==> src/rtl/wrr_scheduler_pkg.sv <==
// ---------------------------------------------------------------------------
// wrr_scheduler_pkg
// Shared definitions for the weighted round-robin scheduler:
//   - state_t : scheduler FSM encoding (IDLE=0, LOAD=1, RUN=2)
//   - clog2w  : width helper used to derive QW/TW/WW from the sizing params
//   - DEF_*   : default sizing shared by the interface and the top level
// ---------------------------------------------------------------------------
package wrr_scheduler_pkg;

    localparam int DEF_QUEUE_QUANTITY = 4;
    localparam int DEF_TABLE_SIZE     = 8;
    localparam int DEF_MAX_WEIGHT     = 64;

    typedef enum logic [1:0] {
        ST_IDLE = 2'd0,
        ST_LOAD = 2'd1,
        ST_RUN  = 2'd2
    } state_t;

    // Never returns 0 so a degenerate size of 1 still yields a legal vector.
    function automatic int clog2w(input int n);
        return (n > 1) ? $clog2(n) : 1;
    endfunction

endpackage

==> src/rtl/wrr_scheduler_if.sv <==
// ---------------------------------------------------------------------------
// wrr_scheduler_if
// Bundles the configuration port, FIFO-bank status, downstream handshake
// and grant outputs of the scheduler.
//   master : environment side (drives enb, cfg_*, buf_empty, out_ready)
//   slave  : scheduler side   (drives pop, selector, selector_enb, entry,
//                              commit_pending, round_done)
// ---------------------------------------------------------------------------
interface wrr_scheduler_if
    import wrr_scheduler_pkg::*;
#(
    parameter int QUEUE_QUANTITY = DEF_QUEUE_QUANTITY,
    parameter int TABLE_SIZE     = DEF_TABLE_SIZE,
    parameter int MAX_WEIGHT     = DEF_MAX_WEIGHT
);
    localparam int QW = clog2w(QUEUE_QUANTITY);
    localparam int TW = clog2w(TABLE_SIZE);
    localparam int WW = clog2w(MAX_WEIGHT);

    logic                      enb;
    logic                      cfg_wr;
    logic [TW-1:0]             cfg_addr;
    logic [WW-1:0]             cfg_peso;
    logic [QW-1:0]             cfg_sel;
    logic                      cfg_commit;
    logic [QUEUE_QUANTITY-1:0] buf_empty;
    logic                      out_ready;
    logic [QUEUE_QUANTITY-1:0] pop;
    logic [QW-1:0]             selector;
    logic                      selector_enb;
    logic [TW-1:0]             entry;
    logic                      commit_pending;
    logic                      round_done;

    modport master (
        output enb, cfg_wr, cfg_addr, cfg_peso, cfg_sel, cfg_commit,
               buf_empty, out_ready,
        input  pop, selector, selector_enb, entry, commit_pending, round_done
    );

    modport slave (
        input  enb, cfg_wr, cfg_addr, cfg_peso, cfg_sel, cfg_commit,
               buf_empty, out_ready,
        output pop, selector, selector_enb, entry, commit_pending, round_done
    );

endinterface

==> src/rtl/wrr_scheduler_tabla_arbitraje.sv <==
// ---------------------------------------------------------------------------
// tabla_arbitraje
// Double-buffered arbitration table. Configuration writes land in the shadow
// bank; i_load copies the whole shadow bank into the active bank in one edge.
// Ports:
//   i_clk, i_rst             : clock, async active-high reset (clears both banks)
//   i_wr, i_addr, i_peso,
//   i_sel                    : shadow write port (one entry per cycle)
//   i_load                   : copy shadow -> active
//   o_pesos, o_selecciones   : active bank, flattened (entry k at slice k)
//   o_peso_sh0               : shadow weight of entry 0, i.e. the credit the
//                              active entry 0 will hold right after a load
// ---------------------------------------------------------------------------
module tabla_arbitraje
    import wrr_scheduler_pkg::*;
#(
    parameter int TABLE_SIZE = DEF_TABLE_SIZE,
    parameter int QW         = 2,
    parameter int WW         = 6
) (
    input  logic                     i_clk,
    input  logic                     i_rst,
    input  logic                     i_wr,
    input  logic [clog2w(TABLE_SIZE)-1:0] i_addr,
    input  logic [WW-1:0]            i_peso,
    input  logic [QW-1:0]            i_sel,
    input  logic                     i_load,
    output logic [TABLE_SIZE*WW-1:0] o_pesos,
    output logic [TABLE_SIZE*QW-1:0] o_selecciones,
    output logic [WW-1:0]            o_peso_sh0
);
    logic [TABLE_SIZE-1:0][WW-1:0] r_peso_sh, r_peso_a;
    logic [TABLE_SIZE-1:0][QW-1:0] r_sel_sh,  r_sel_a;

    always_ff @(posedge i_clk or posedge i_rst) begin
        if (i_rst) begin
            r_peso_sh <= '0;
            r_sel_sh  <= '0;
            r_peso_a  <= '0;
            r_sel_a   <= '0;
        end else begin
            if (i_wr) begin
                r_peso_sh[i_addr] <= i_peso;
                r_sel_sh[i_addr]  <= i_sel;
            end
            if (i_load) begin
                r_peso_a <= r_peso_sh;
                r_sel_a  <= r_sel_sh;
            end
        end
    end

    assign o_pesos       = r_peso_a;
    assign o_selecciones = r_sel_a;
    assign o_peso_sh0    = r_peso_sh[0];

endmodule

==> src/rtl/wrr_scheduler.sv <==
// ---------------------------------------------------------------------------
// wrr_scheduler
// Programmable weighted round-robin scheduler sharing one output port among
// QUEUE_QUANTITY FIFOs. Walks the active table entry by entry; an entry with
// weight w grants its queue up to w times back to back, empty/disabled
// entries are skipped at one cycle each. A committed table is swapped in only
// at a round boundary (pointer wrap).
// Ports:
//   clk, rst : clock, async active-high reset
//   bus      : wrr_scheduler_if.slave (config port, buf_empty, out_ready,
//              pop/selector/selector_enb grant, entry, commit_pending,
//              round_done)
// ---------------------------------------------------------------------------
module wrr_scheduler
    import wrr_scheduler_pkg::*;
#(
    parameter int QUEUE_QUANTITY = DEF_QUEUE_QUANTITY,
    parameter int TABLE_SIZE     = DEF_TABLE_SIZE,
    parameter int MAX_WEIGHT     = DEF_MAX_WEIGHT
) (
    input  logic           clk,
    input  logic           rst,
    wrr_scheduler_if.slave bus
);
    localparam int QW = clog2w(QUEUE_QUANTITY);
    localparam int TW = clog2w(TABLE_SIZE);
    localparam int WW = clog2w(MAX_WEIGHT);

    state_t                        r_state, w_state_nxt;
    logic [TW-1:0]                 r_ptr, w_ptr_inc;
    logic [WW-1:0]                 r_cred;
    logic                          r_commit_pending;
    logic                          r_round_done;
    logic [TABLE_SIZE-1:0][WW-1:0] w_pesos;
    logic [TABLE_SIZE-1:0][QW-1:0] w_sels;
    logic [WW-1:0]                 w_peso_sh0;
    logic [QW-1:0]                 w_sel_cur;
    logic                          w_wr_acc, w_commit_acc, w_load, w_run;
    logic                          w_elig, w_grant, w_adv, w_wrap;

    // Config port is locked while a swap is pending.
    assign w_wr_acc     = bus.cfg_wr     && !r_commit_pending;
    assign w_commit_acc = bus.cfg_commit && !r_commit_pending;

    tabla_arbitraje #(
        .TABLE_SIZE (TABLE_SIZE),
        .QW         (QW),
        .WW         (WW)
    ) u_tabla (
        .i_clk         (clk),
        .i_rst         (rst),
        .i_wr          (w_wr_acc),
        .i_addr        (bus.cfg_addr),
        .i_peso        (bus.cfg_peso),
        .i_sel         (bus.cfg_sel),
        .i_load        (w_load),
        .o_pesos       (w_pesos),
        .o_selecciones (w_sels),
        .o_peso_sh0    (w_peso_sh0)
    );

    // enb=0 freezes everything, including a LOAD in progress.
    assign w_load    = bus.enb && (r_state == ST_LOAD);
    assign w_run     = bus.enb && (r_state == ST_RUN);
    assign w_sel_cur = w_sels[r_ptr];
    assign w_elig    = (w_pesos[r_ptr] != '0) && !bus.buf_empty[w_sel_cur];
    assign w_grant   = w_run && w_elig && bus.out_ready;
    // Ineligible entries forfeit their credit; the last credit moves on too.
    assign w_adv     = w_run && (!w_elig || (w_grant && (r_cred <= WW'(1))));
    assign w_wrap    = w_adv && (r_ptr == TW'(TABLE_SIZE - 1));
    assign w_ptr_inc = (r_ptr == TW'(TABLE_SIZE - 1)) ? '0 : r_ptr + TW'(1);

    always_comb begin
        w_state_nxt = r_state;
        case (r_state)
            // A commit accepted this very cycle already moves us on, so the
            // copy happens the next cycle and the first grant one after.
            ST_IDLE: if (bus.enb && (w_commit_acc || r_commit_pending)) w_state_nxt = ST_LOAD;
            ST_LOAD: if (bus.enb) w_state_nxt = ST_RUN;
            ST_RUN:  if (w_wrap && r_commit_pending) w_state_nxt = ST_LOAD;
            default: w_state_nxt = ST_IDLE;
        endcase
    end

    always_ff @(posedge clk or posedge rst) begin
        if (rst) begin
            r_state          <= ST_IDLE;
            r_ptr            <= '0;
            r_cred           <= '0;
            r_commit_pending <= 1'b0;
            r_round_done     <= 1'b0;
        end else begin
            r_state      <= w_state_nxt;
            r_round_done <= w_wrap;
            if (w_load)
                r_commit_pending <= 1'b0;
            else if (w_commit_acc)
                r_commit_pending <= 1'b1;
            // Active bank is written on this same edge, so entry 0's credit
            // comes from the shadow copy.
            if (w_load) begin
                r_ptr  <= '0;
                r_cred <= w_peso_sh0;
            end else if (w_adv) begin
                r_ptr  <= w_ptr_inc;
                r_cred <= w_pesos[w_ptr_inc];
            end else if (w_grant) begin
                r_cred <= r_cred - WW'(1);
            end
        end
    end

    assign bus.selector_enb   = w_grant;
    assign bus.selector       = w_grant ? w_sel_cur : '0;
    assign bus.pop            = w_grant ? (QUEUE_QUANTITY'(1) << w_sel_cur) : '0;
    assign bus.entry          = r_ptr;
    assign bus.commit_pending = r_commit_pending;
    assign bus.round_done     = r_round_done && bus.enb;

endmodule

==> src/flat_wrapper.sv <==
// flat-port wrapper written by rule: the top's interface ports become plain ports
module wrr_scheduler_flat import wrr_scheduler_pkg::*;
#(
    parameter int QUEUE_QUANTITY = DEF_QUEUE_QUANTITY,
    parameter int TABLE_SIZE     = DEF_TABLE_SIZE,
    parameter int MAX_WEIGHT     = DEF_MAX_WEIGHT
)
  (clk, rst, bus_enb, bus_cfg_wr, bus_cfg_addr, bus_cfg_peso, bus_cfg_sel, bus_cfg_commit, bus_buf_empty, bus_out_ready, bus_pop, bus_selector, bus_selector_enb, bus_entry, bus_commit_pending, bus_round_done);
  wrr_scheduler_if #(.QUEUE_QUANTITY(QUEUE_QUANTITY), .TABLE_SIZE(TABLE_SIZE), .MAX_WEIGHT(MAX_WEIGHT)) bus_i ();
  input  logic clk;
  input  logic rst;
  input wire logic [$bits(bus_i.enb)-1:0] bus_enb;
  input wire logic [$bits(bus_i.cfg_wr)-1:0] bus_cfg_wr;
  input wire logic [$bits(bus_i.cfg_addr)-1:0] bus_cfg_addr;
  input wire logic [$bits(bus_i.cfg_peso)-1:0] bus_cfg_peso;
  input wire logic [$bits(bus_i.cfg_sel)-1:0] bus_cfg_sel;
  input wire logic [$bits(bus_i.cfg_commit)-1:0] bus_cfg_commit;
  input wire logic [$bits(bus_i.buf_empty)-1:0] bus_buf_empty;
  input wire logic [$bits(bus_i.out_ready)-1:0] bus_out_ready;
  output wire logic [$bits(bus_i.pop)-1:0] bus_pop;
  output wire logic [$bits(bus_i.selector)-1:0] bus_selector;
  output wire logic [$bits(bus_i.selector_enb)-1:0] bus_selector_enb;
  output wire logic [$bits(bus_i.entry)-1:0] bus_entry;
  output wire logic [$bits(bus_i.commit_pending)-1:0] bus_commit_pending;
  output wire logic [$bits(bus_i.round_done)-1:0] bus_round_done;
  assign bus_i.enb = bus_enb;
  assign bus_i.cfg_wr = bus_cfg_wr;
  assign bus_i.cfg_addr = bus_cfg_addr;
  assign bus_i.cfg_peso = bus_cfg_peso;
  assign bus_i.cfg_sel = bus_cfg_sel;
  assign bus_i.cfg_commit = bus_cfg_commit;
  assign bus_i.buf_empty = bus_buf_empty;
  assign bus_i.out_ready = bus_out_ready;
  assign bus_pop = bus_i.pop;
  assign bus_selector = bus_i.selector;
  assign bus_selector_enb = bus_i.selector_enb;
  assign bus_entry = bus_i.entry;
  assign bus_commit_pending = bus_i.commit_pending;
  assign bus_round_done = bus_i.round_done;
  wrr_scheduler #(.QUEUE_QUANTITY(QUEUE_QUANTITY), .TABLE_SIZE(TABLE_SIZE), .MAX_WEIGHT(MAX_WEIGHT)) u_core (.clk(clk), .rst(rst), .bus(bus_i));
endmodule
==> config.mk <==
export PLATFORM = ihp-sg13g2
export DESIGN_NAME = wrr_scheduler_flat
export DESIGN_NICKNAME = d
export VERILOG_FILES = /design/src/rtl/wrr_scheduler_pkg.sv /design/src/rtl/wrr_scheduler_if.sv /design/src/rtl/wrr_scheduler_tabla_arbitraje.sv /design/src/rtl/wrr_scheduler.sv /design/src/flat_wrapper.sv
export SDC_FILE = /design/constraint.sdc
export NUM_CORES = 1
export LEC_CHECK = 0
export ABC_AREA = 1
export BUFFER_PORTS_ARGS = -buffer_cell sg13g2_buf_4
export CORE_MARGIN = 20
export CORE_UTILIZATION = 55
export DETAILED_ROUTE_END_ITERATION = 10
export PLACE_DENSITY = 0.76
export REMOVE_ABC_BUFFERS = 1
export SLEW_MARGIN = 0
export SYNTH_ARGS = -nofsm -noshare
export SYNTH_HDL_FRONTEND = slang
export SYNTH_SLANG_ARGS = --single-unit
==> constraint.sdc <==
create_clock -name clk -period 9.1 [get_ports clk]
set_clock_uncertainty 0.15 [all_clocks]
set_input_delay 1.82 -clock clk [delete_from_list [all_inputs] [get_ports clk]]
set_output_delay 1.82 -clock clk [all_outputs]
set_load 0.01 [all_outputs]
### Word-level counts from Yosys, hierarchy flattened

Cells that the tools add are included.

| word-level totals | value |
|---|---|
| word-level logic and storage cells | 105 |
| bits of input ports | 21 |
| register bits after elaboration | 141 |

| cells by class | value |
|---|---|
| multiplexer cells | 28 |
| order comparisons | 6 |
| equality and inequality tests | 6 |
| reduce and logical (&&, ||, !) cells | 25 |
| shift-type cells | 1 |
| $add $sub $neg | 2 |

Operator list:

| operator | number |
|---|---|
| $bwmux 48 | 1 |
| $bmux 6 s3 | 2 |
| $mux 6 | 6 |
| $demux 6 s3 | 1 |
| $bwmux 16 | 1 |
| $logic_and 1x1->1 | 14 |
| $lt 3x4->1 const B | 3 |
| $mux 2 | 6 |
| $mux 3 | 3 |
| $bmux 2 s3 | 1 |
| $demux 2 s3 | 1 |
| $le 6x1->1 const B | 1 |
| $pmux 2 s3 | 1 |
| $reduce_bool 6->1 | 1 |
| $sub 6x1->6 const B | 1 |
| $mux 4 | 1 |
| $ne 2x2->1 const B | 2 |
| $reduce_bool 2->1 | 2 |
| $shl 1x2->4 const A | 1 |
| $add 3x1->3 const B | 1 |
| $eq 3x3->1 const B | 1 |
| $ge 3x1->1 const B | 1 |
| $logic_not 1->1 | 3 |
| $lt 2x3->1 const B | 1 |
| 9 further kinds | 12 |

### Logic depth before layout (Yosys ltp)

Gate-level depths: netlist (run 1).

| logic depth | value |
|---|---|
| depth after elaboration | 15 |
| gate-level depth with buffers | 19 |
| mapped depth without buffers | 17 |

### Cells and area by module

From an unflattened synthesis (run 1), not the netlist that was laid out.

| second synthesis, totals | value |
|---|---|
| cells, all modules | 706 |
| area, all modules | 12,279.1 um^2 |

By module, submodules not included:

| module | seq. area each (um^2) | cells each | times used | area each (um^2) |
|---|---|---|---|---|
| tabla_arbitraje | 6,270.6 | 431 | 1 | 9,380.4 |
| wrr_scheduler | 636.9 | 275 | 1 | 2,898.7 |

### Worst setup path after synthesis (run 1)

OpenSTA, ideal clock, no wires.

| path | value |
|---|---|
| path kind | input -> output |
| from | input bus_buf_empty[3] |
| to | output bus_pop[2] |
| path buffers | 0 |
| required time | 7.130 ns |
| cell stages on the path | 8 |
| slack | 4.667 ns |
| data arrival time | 2.463 ns |
| cells stage by stage | inv_1 nand3_1 nand3_1 nand2_1 nor2_1 nand2_2 nor2_1 and2_1 |

| between the ends | value |
|---|---|
| word-level cells in the longest chain between the ends | 7 |

RTL lines:

| item | line | text |
|---|---|---|
| start, declared | flat_wrapper.sv:18 | `input wire logic [$bits(bus_i.buf_empty)-1:0] bus_buf_empty;` |
| $bmux 1 s2 | wrr_scheduler.sv:66 | `assign w_elig = (w_pesos[r_ptr] != '0) && !bus.buf_empty[w_sel_cur];` |
| $mux 1 (not written as such) | wrr_scheduler.sv:66 |  |
| $logic_not 1->1 | wrr_scheduler.sv:66 |  |
| $logic_and 1x1->1 | wrr_scheduler.sv:66 |  |
| $logic_and 1x1->1 (2 in series) | wrr_scheduler.sv:67 | `assign w_grant = w_run && w_elig && bus.out_ready;` |
| $mux 4 | wrr_scheduler.sv:115 | `assign bus.pop = w_grant ? (QUEUE_QUANTITY'(1) << w_sel_cur) : '0;` |
| end, declared | flat_wrapper.sv:20 | `output wire logic [$bits(bus_i.pop)-1:0] bus_pop;` |

Every way passes these cells. The select of a mux whose other input is x is not followed.

### Final worst setup path (run 1)

Same ends and word-level chain as after synthesis.

==> results of run 1 <==
registers in the layout, indices dropped and copies added (netlist names):
name,flops
u_core.bus.commit_pending,1
u_core.bus.entry,3
u_core.r_cred,6
u_core.r_round_done,1
u_core.r_state,2
u_core.u_tabla.o_peso_sh0,6
u_core.u_tabla.o_pesos,48
u_core.u_tabla.o_selecciones,16
u_core.u_tabla.r_peso_sh,42
u_core.u_tabla.r_sel_sh,16
final cells by class:
type                       instances  area, sq um  share of cell area, %
clock buffer                      49         1500                   10.6
timing repair buffer              94          914                   6.46
multi-input combinational        476         4390                   31.0
clock inverter                    13         70.8                  0.500
sequential                       141         6910                   48.8
inverter                          65          383                   2.70
cells by family after synthesis:
logic type                Yosys count  share of synthesized area (%)
and+or+nand+nor                   309                           20.7
AOI/OAI and AO/OA                 125                           9.74
DFF                               141                           57.7
muxes                              36                           5.46
xor gates and xnor gates            6                          0.728
buffers and inverters              98                           5.67
cells in the mapped netlist, types with 2 or more instances:
| library cell | count | area share [%] |
|---|---|---|
| buf_8 | 3 | 0.59 |
| buf_1 | 29 | 1.8 |
| a21oi_1 | 39 | 3.0 |
| nor2b_2 | 2 | 0.21 |
| nand2_2 | 15 | 1.4 |
| nor3_1 | 11 | 0.83 |
| mux2_1 | 36 | 5.5 |
| nor4_1 | 3 | 0.27 |
| nand4_1 | 6 | 0.55 |
| dfrbpq_1 | 141 | 58 |
| nand2b_1 | 3 | 0.23 |
| nand3_1 | 26 | 2.0 |
| nor2_2 | 4 | 0.36 |
| nor2_1 | 75 | 4.5 |
| inv_8 | 2 | 0.30 |
| o21ai_1 | 69 | 5.2 |
| nand2_1 | 143 | 8.7 |
| nor2b_1 | 17 | 1.3 |
| inv_2 | 2 | 0.12 |
| inv_1 | 61 | 2.8 |
| xnor2_1 | 5 | 0.61 |
| a22oi_1 | 16 | 1.5 |
layer usage:
| layer | routed length [um] | vias to the layer above |
|---|---|---|
| Metal1 | - | 2694 |
| Metal2 | 11600 | 2467 |
| Metal3 | 10200 | 149 |
| Metal4 | 890 | 3 |
| Metal5 | 12 | - |
worst max-delay path, delay by kind of cell:
family,cells,cell delay (ns)
AND/OR/NAND/NOR,7,0.69
buffers and inverters,3,0.18
report_power, final:
group	switching, uW	total, uW	internal, uW
registers	125	1350	1220
logic	291	521	230
clock network	224	749	525
total	640	2620	1980
final timing paths:
| kind | cells past startpoint | endpoint |
|---|---|---|
| min in group asynchronous | 2 | u_core.u_tabla.r_peso_sh[31] |
| min | 2 | u_core.u_tabla.o_pesos[36] |
| min reg2reg | 2 | u_core.u_tabla.o_pesos[36] |
| max in group asynchronous | 5 | u_core.bus.entry[1] |
| max | 10 | bus_pop[2] |
| max reg2reg | 15 | u_core.r_cred[0] |
placed cells by master (no fill, tap or decap), drive strengths merged:
cell type	count
nor2	79
nor2b	19
nand2b	4
buf	143
nand2	158
a21o	1
a21oi	39
a22oi	16
and2	1
xnor2	5
and3	1
o21ai	69
nand4	6
inv	78
xor2	1
nor3	11
nand3b	1
nand3	26
nor4	3
mux2	36
dfrbpq	141
per-stage QoR:
| stage | setup slack (ns) | instance area, sq um | util, % | hold WS (ns) |
|---|---|---|---|---|
| 3_5_place_dp | 4.46 | 12600 | 59.5 | 0.130 |
| 3_3_place_gp | 4.52 | 12600 | 59.5 | 0.127 |
| 4_1_cts | 4.45 | 14200 | 66.9 | 0.140 |
| 2_1_floorplan | 2.21 | 11700 | - | 0.118 |
| 5_1_grt | 4.33 | 14200 | 66.9 | 0.157 |
| 6_report | 4.44 | 14200 | 66.9 | 0.139 |
==> results.toml, run 1 <==
[timing]
clock.fmax_ghz = 0.214
post-route-period-util_pct = 51.3
period_minus_slack_ns = 4.66
slew_viol_final = 0
rsz0062_at_grt = "no"
drv_fanout = 1
maxSlewHeadroom_pct = 79.5
setup_tns_ns = 0
hold_viol = 0
worst_pin_slew_ns = 0.514
setup_violations = 0

[floorplanning]
die_x_um = 188
die_area_sq_um = 35200
core_sq_um = 21200
rows = 38
die_h_um = 188
taps = 0
io_pins = 33
start_util_pct = 56.6

[finish]
fillers = 969
syn_to_final_growth_pct = 18.3
fin_cells = 838
drive_gt1_share_pct = 12.8
fin_nets = 848
diodes = 0

[cts]
postCtsResizedCells = 0
cts_hold_buffers = 0
clock-sinks = 141
clk_latency_ns = 0.38
clock_path_buffers = 3
cts_root_buffer = "buf_8"
post-cts-setup-buffer-count = 0
htreeDepth = 5
clk_pin_slew_ns = 0.02
cts_tree = "done"
numCtsBuffers = 49

[critical_path]
critPathRequiredTime_ns = 7.13
cp.arrival_ns = 2.69
r2r_slack_ns = 6.49
reg2reg_from = "u_core.bus.entry[1]"
crit_fanout = 7
setup.worst_path.start = "bus_buf_empty[3]"
slowest_delay_ns = 0.12
critical_path.endpoint_type = "output pin"
crit_path_start_kind = "input port"
crit_chain = "buf_4 > inv_1 > nand3_1 > nand3_1 > nand2_1 > nor2_1 > nand2_2 > nor2_1 > and2_1 > buf_4"
crit_slowest_cell = "nand2_2"
crit_type = "in -> out"

[routing]
ant_nets = 0
drt-pass1-iter-count = 5
wl_per_cell_um = 27.1
drt-initial-drc-count = 282
drt_wl_total_um = 22700
avgViaCountPerCell = 6.34
num_vias = 5313
route.detailed.drc = 0

[synthesis]
synthDistinctLibCells = 29
synthCells = 715
ys_ff_latch = 141
syn_avg_cell_area_sq_um = 16.7
syn_area_sq_um = 12000
ys.flop_type = "dfrbpq_1"
ys_warn_count = 1
synth-seq-area-share_pct = 57.7

[grt]
grt_use_metal3_pct = 14.0
metal4_usage_pct = 0.151
grt_antenna_before_repair = 0
grt_max_degree = 17
grt_pass1_wl_um = 35900
grtUsagemetal2_pct = 21.7
grt_pass1_vias = 5410
grt-busiest-layer = "Metal2"
grt_use_total_pct = 8.74
overflow = 0

[min_path]
min_from = "u_core.u_tabla.r_peso_sh[36]"
hold_path.class = "reg -> reg"

[placed_design]
placedCellCount = 776
port_buffers = 32
hpwlAfterDp_um = 16500
routabilityCongestion = 0.547

[power]
totalPowerFinal_uw = 2620
p_leak_uw = 0.544
peakVddDrop_v = 0.00326
power_density_nw_per_um2 = 185

[run_status]
violations = "fanout limit"
outcome = "finished with violations"

[flow_run]
max_cap_violations = 0
Note: power is estimated with default switching activity, not from simulation.
==> run 2: changes to the inputs <==
- ABC_AREA: 1 -> 0
- CORE_UTILIZATION: 55 -> 54
- PLACE_DENSITY: 0.76 -> 0.78
- clock period: 9.1 -> 4.2 ns (I/O delays scaled with it)
==> run 2 against run 1 <==
- sequential power rose by 110%
- the run still ends with fanout limit unresolved
- critical path type is now reg -> out
- sequential share of layout area rose by 1.7 points
- total power increased by 110%
- worst hold slack better by 0.0065 ns
- count of clock-buffer cells in the layout is the same
- synthesized cell count is 34% lower
- cell area fell by 3.4%
==> results.toml, run 2 <==
[timing]
post-route-period-util_pct = 72.9
drv_fanout = 1
maxSlewHeadroom_pct = 63.9
clock.fmax_ghz = 0.327
setup_violations = 0
setup_slack_ns = 1.14
setup_tns_ns = 0
worst_pin_slew_ns = 0.906
period_minus_slack_ns = 3.06
hold_viol = 0
slew_viol_final = 0
rsz0062_at_grt = "no"

[grt]
grt_pass1_vias = 4391
grt_use_metal3_pct = 13.1
grt_antenna_before_repair = 0
grt_max_degree = 17
grt_use_total_pct = 8.32
grtUsagemetal2_pct = 20.9
metal4_usage_pct = 0.130
overflow = 0
grt-busiest-layer = "Metal2"
grt_pass1_wl_um = 32200

[finish]
final_common_cell = "dfrbpq_1"
syn_to_final_growth_pct = 17.5
fin_util_pct = 65.1
largest_reg_flops = 48
stdcell_area_sq_um = 13700
diodes = 0
final_cell_mix = "dfrbpq_1 (141), mux2_1 (139), buf_1 (41)"
fin_nets = 583
drive_gt1_share_pct = 14.8

[power]
peakVddDrop_v = 0.00455
p_leak_uw = 0.581
power_density_nw_per_um2 = 399
totalPowerFinal_uw = 5470

[critical_path]
crit_type = "reg -> out"
crit_top_cell = "nand2_1"
crit_fanout = 8
critical_path.endpoint_type = "output pin"
crit_slowest_cell = "dfrbpq_1"
crit_path_start_kind = "register"
critPathRequiredTime_ns = 3.21
cp.arrival_ns = 2.07
crit_chain = "buf_1 > nor4_1 > a21oi_1 > nand4_1 > a21o_1 > nand2_1 > nand2_1 > or2_1 > inv_2 > nand2_1 > nor2_1 > buf_4"
slowest_delay_ns = 0.31

[floorplanning]
rows = 38
die_x_um = 187
taps = 0
io_pins = 33
die_h_um = 187
core_sq_um = 21000
die_area_sq_um = 34900
start_util_pct = 55.4

[routing]
route.detailed.drc = 0
avgViaCountPerCell = 7.30
num_vias = 4182
ant_nets = 0
drt_wl_total_um = 21000
drt-initial-drc-count = 288
drt-pass1-iter-count = 4
wl_per_cell_um = 36.6

[placed_design]
port_buffers = 32
dp_slack_ns = 1.46
hpwlAfterDp_um = 15000
routabilityCongestion = 0.467
place_area_sq_um = 12100

[synthesis]
synth.top_cell.area_share_pct = 59.3
ys_top_cells_by_area = "dfrbpq_1 (59%), mux2_1 (22%), mux4_1 (4.9%), buf_1 (1.9%), nand2_1 (1.1%)"
syn_area_sq_um = 11600
ys_warn_count = 1
ys_ff_latch = 141
ys.flop_type = "dfrbpq_1"
syn_avg_cell_area_sq_um = 24.6
synthDistinctLibCells = 32
synthCells = 473
synth.largest_area_cell = "dfrbpq_1"
synth_common_cells = "dfrbpq_1 (141), mux2_1 (139), buf_1 (30), nand2_1 (17), nor2_1 (16)"
synth-seq-area-share_pct = 59.3
yosysMostFrequentCell = "dfrbpq_1"

[cts]
cts_root_buffer = "buf_8"
numCtsBuffers = 49
clock-sinks = 141
clk_pin_slew_ns = 0.02
clk_latency_ns = 0.37
cts_tree = "done"
post-cts-setup-buffer-count = 0
postCtsResizedCells = 0
clock_path_buffers = 3
htreeDepth = 5
cts_hold_buffers = 0

[run_status]
outcome = "finished with violations"
violations = "fanout limit"

[min_path]
hold_path.class = "reg -> reg"

[flow_run]
max_cap_violations = 0
==> run 2: changes by cell type in the layout (fill, tap and decap cells not counted), sizes merged, moves of 15 or more <==
cell   before  now
buf       143  122
nor2       79   17
a21oi      39    4
mux2       36  140
nand2     158   18
mux4        0   15
o21ai      69   13
inv        78   23
nand3      26    4
==> run 2: cell type report <==
type / count / area, sq um
fillers: 896 / 7340
inverters: 10 / 56.2
clock inverters: 13 / 70.8
clock buffers: 49 / 1500
repair buffers: 73 / 762
flip-flops and latches: 141 / 6910
multi-input cells: 287 / 4390
==> run 2: path summary, 6_finish.rpt <==
check	start	endpoint	slack, ns	cells past startpoint
worst max-delay path	u_core.bus.entry[1]	bus_pop[1]	1.14	12
worst min-delay path	u_core.r_state[0]	u_core.r_state[0]	0.15	1
worst max register to register	u_core.bus.entry[1]	u_core.r_cred[3]	1.98	9
worst min register to register	u_core.r_state[0]	u_core.r_state[0]	0.15	1
max in group asynchronous	rst	u_core.r_cred[2]	2.34	6
min in group asynchronous	rst	u_core.u_tabla.r_sel_sh[6]	0.61	2
==> run 2: critical path, delay by kind of cell, from the launching register on <==
family | cells | cell delay [ns]
compound gates | 2 | 0.30
simple gates | 7 | 0.70
flops | 1 | 0.31
buf+inv | 3 | 0.40
==> run 2: cells by family after synthesis <==
logic type | share of synthesized area, %
multiplexers | 26.7
flip-flops | 59.3
AND/OR/NAND/NOR | 7.31
buffers and inverters | 3.01
AO/OA/AOI/OAI | 2.76
XOR/XNOR | 0.873
==> run 2: routing by layer <==
layer | routed length (um) | part of all wire, % | vias to the layer above
Metal1 | - | - | 2027
Metal2 | 10900 | 52 | 2023
Metal3 | 9300 | 44 | 129
Metal4 | 743 | 3.5 | 3
Metal5 | 11 | 0.052 | -
==> run 2: report_power, final <==
group | internal (uW) | switching (uW)
sequential | 2560 | 262
clock | 1140 | 485
combinational | 618 | 408
==> run 2: per-stage QoR <==
| step | instances | hold slack, ns |
|---|---|---|
| floorplan | 438 | 0.112 |
| CTS | 573 | 0.145 |
| finish | 573 | 0.145 |
| global route | 573 | 0.164 |
| detailed placement | 511 | 0.140 |
| global placement | 511 | 0.130 |
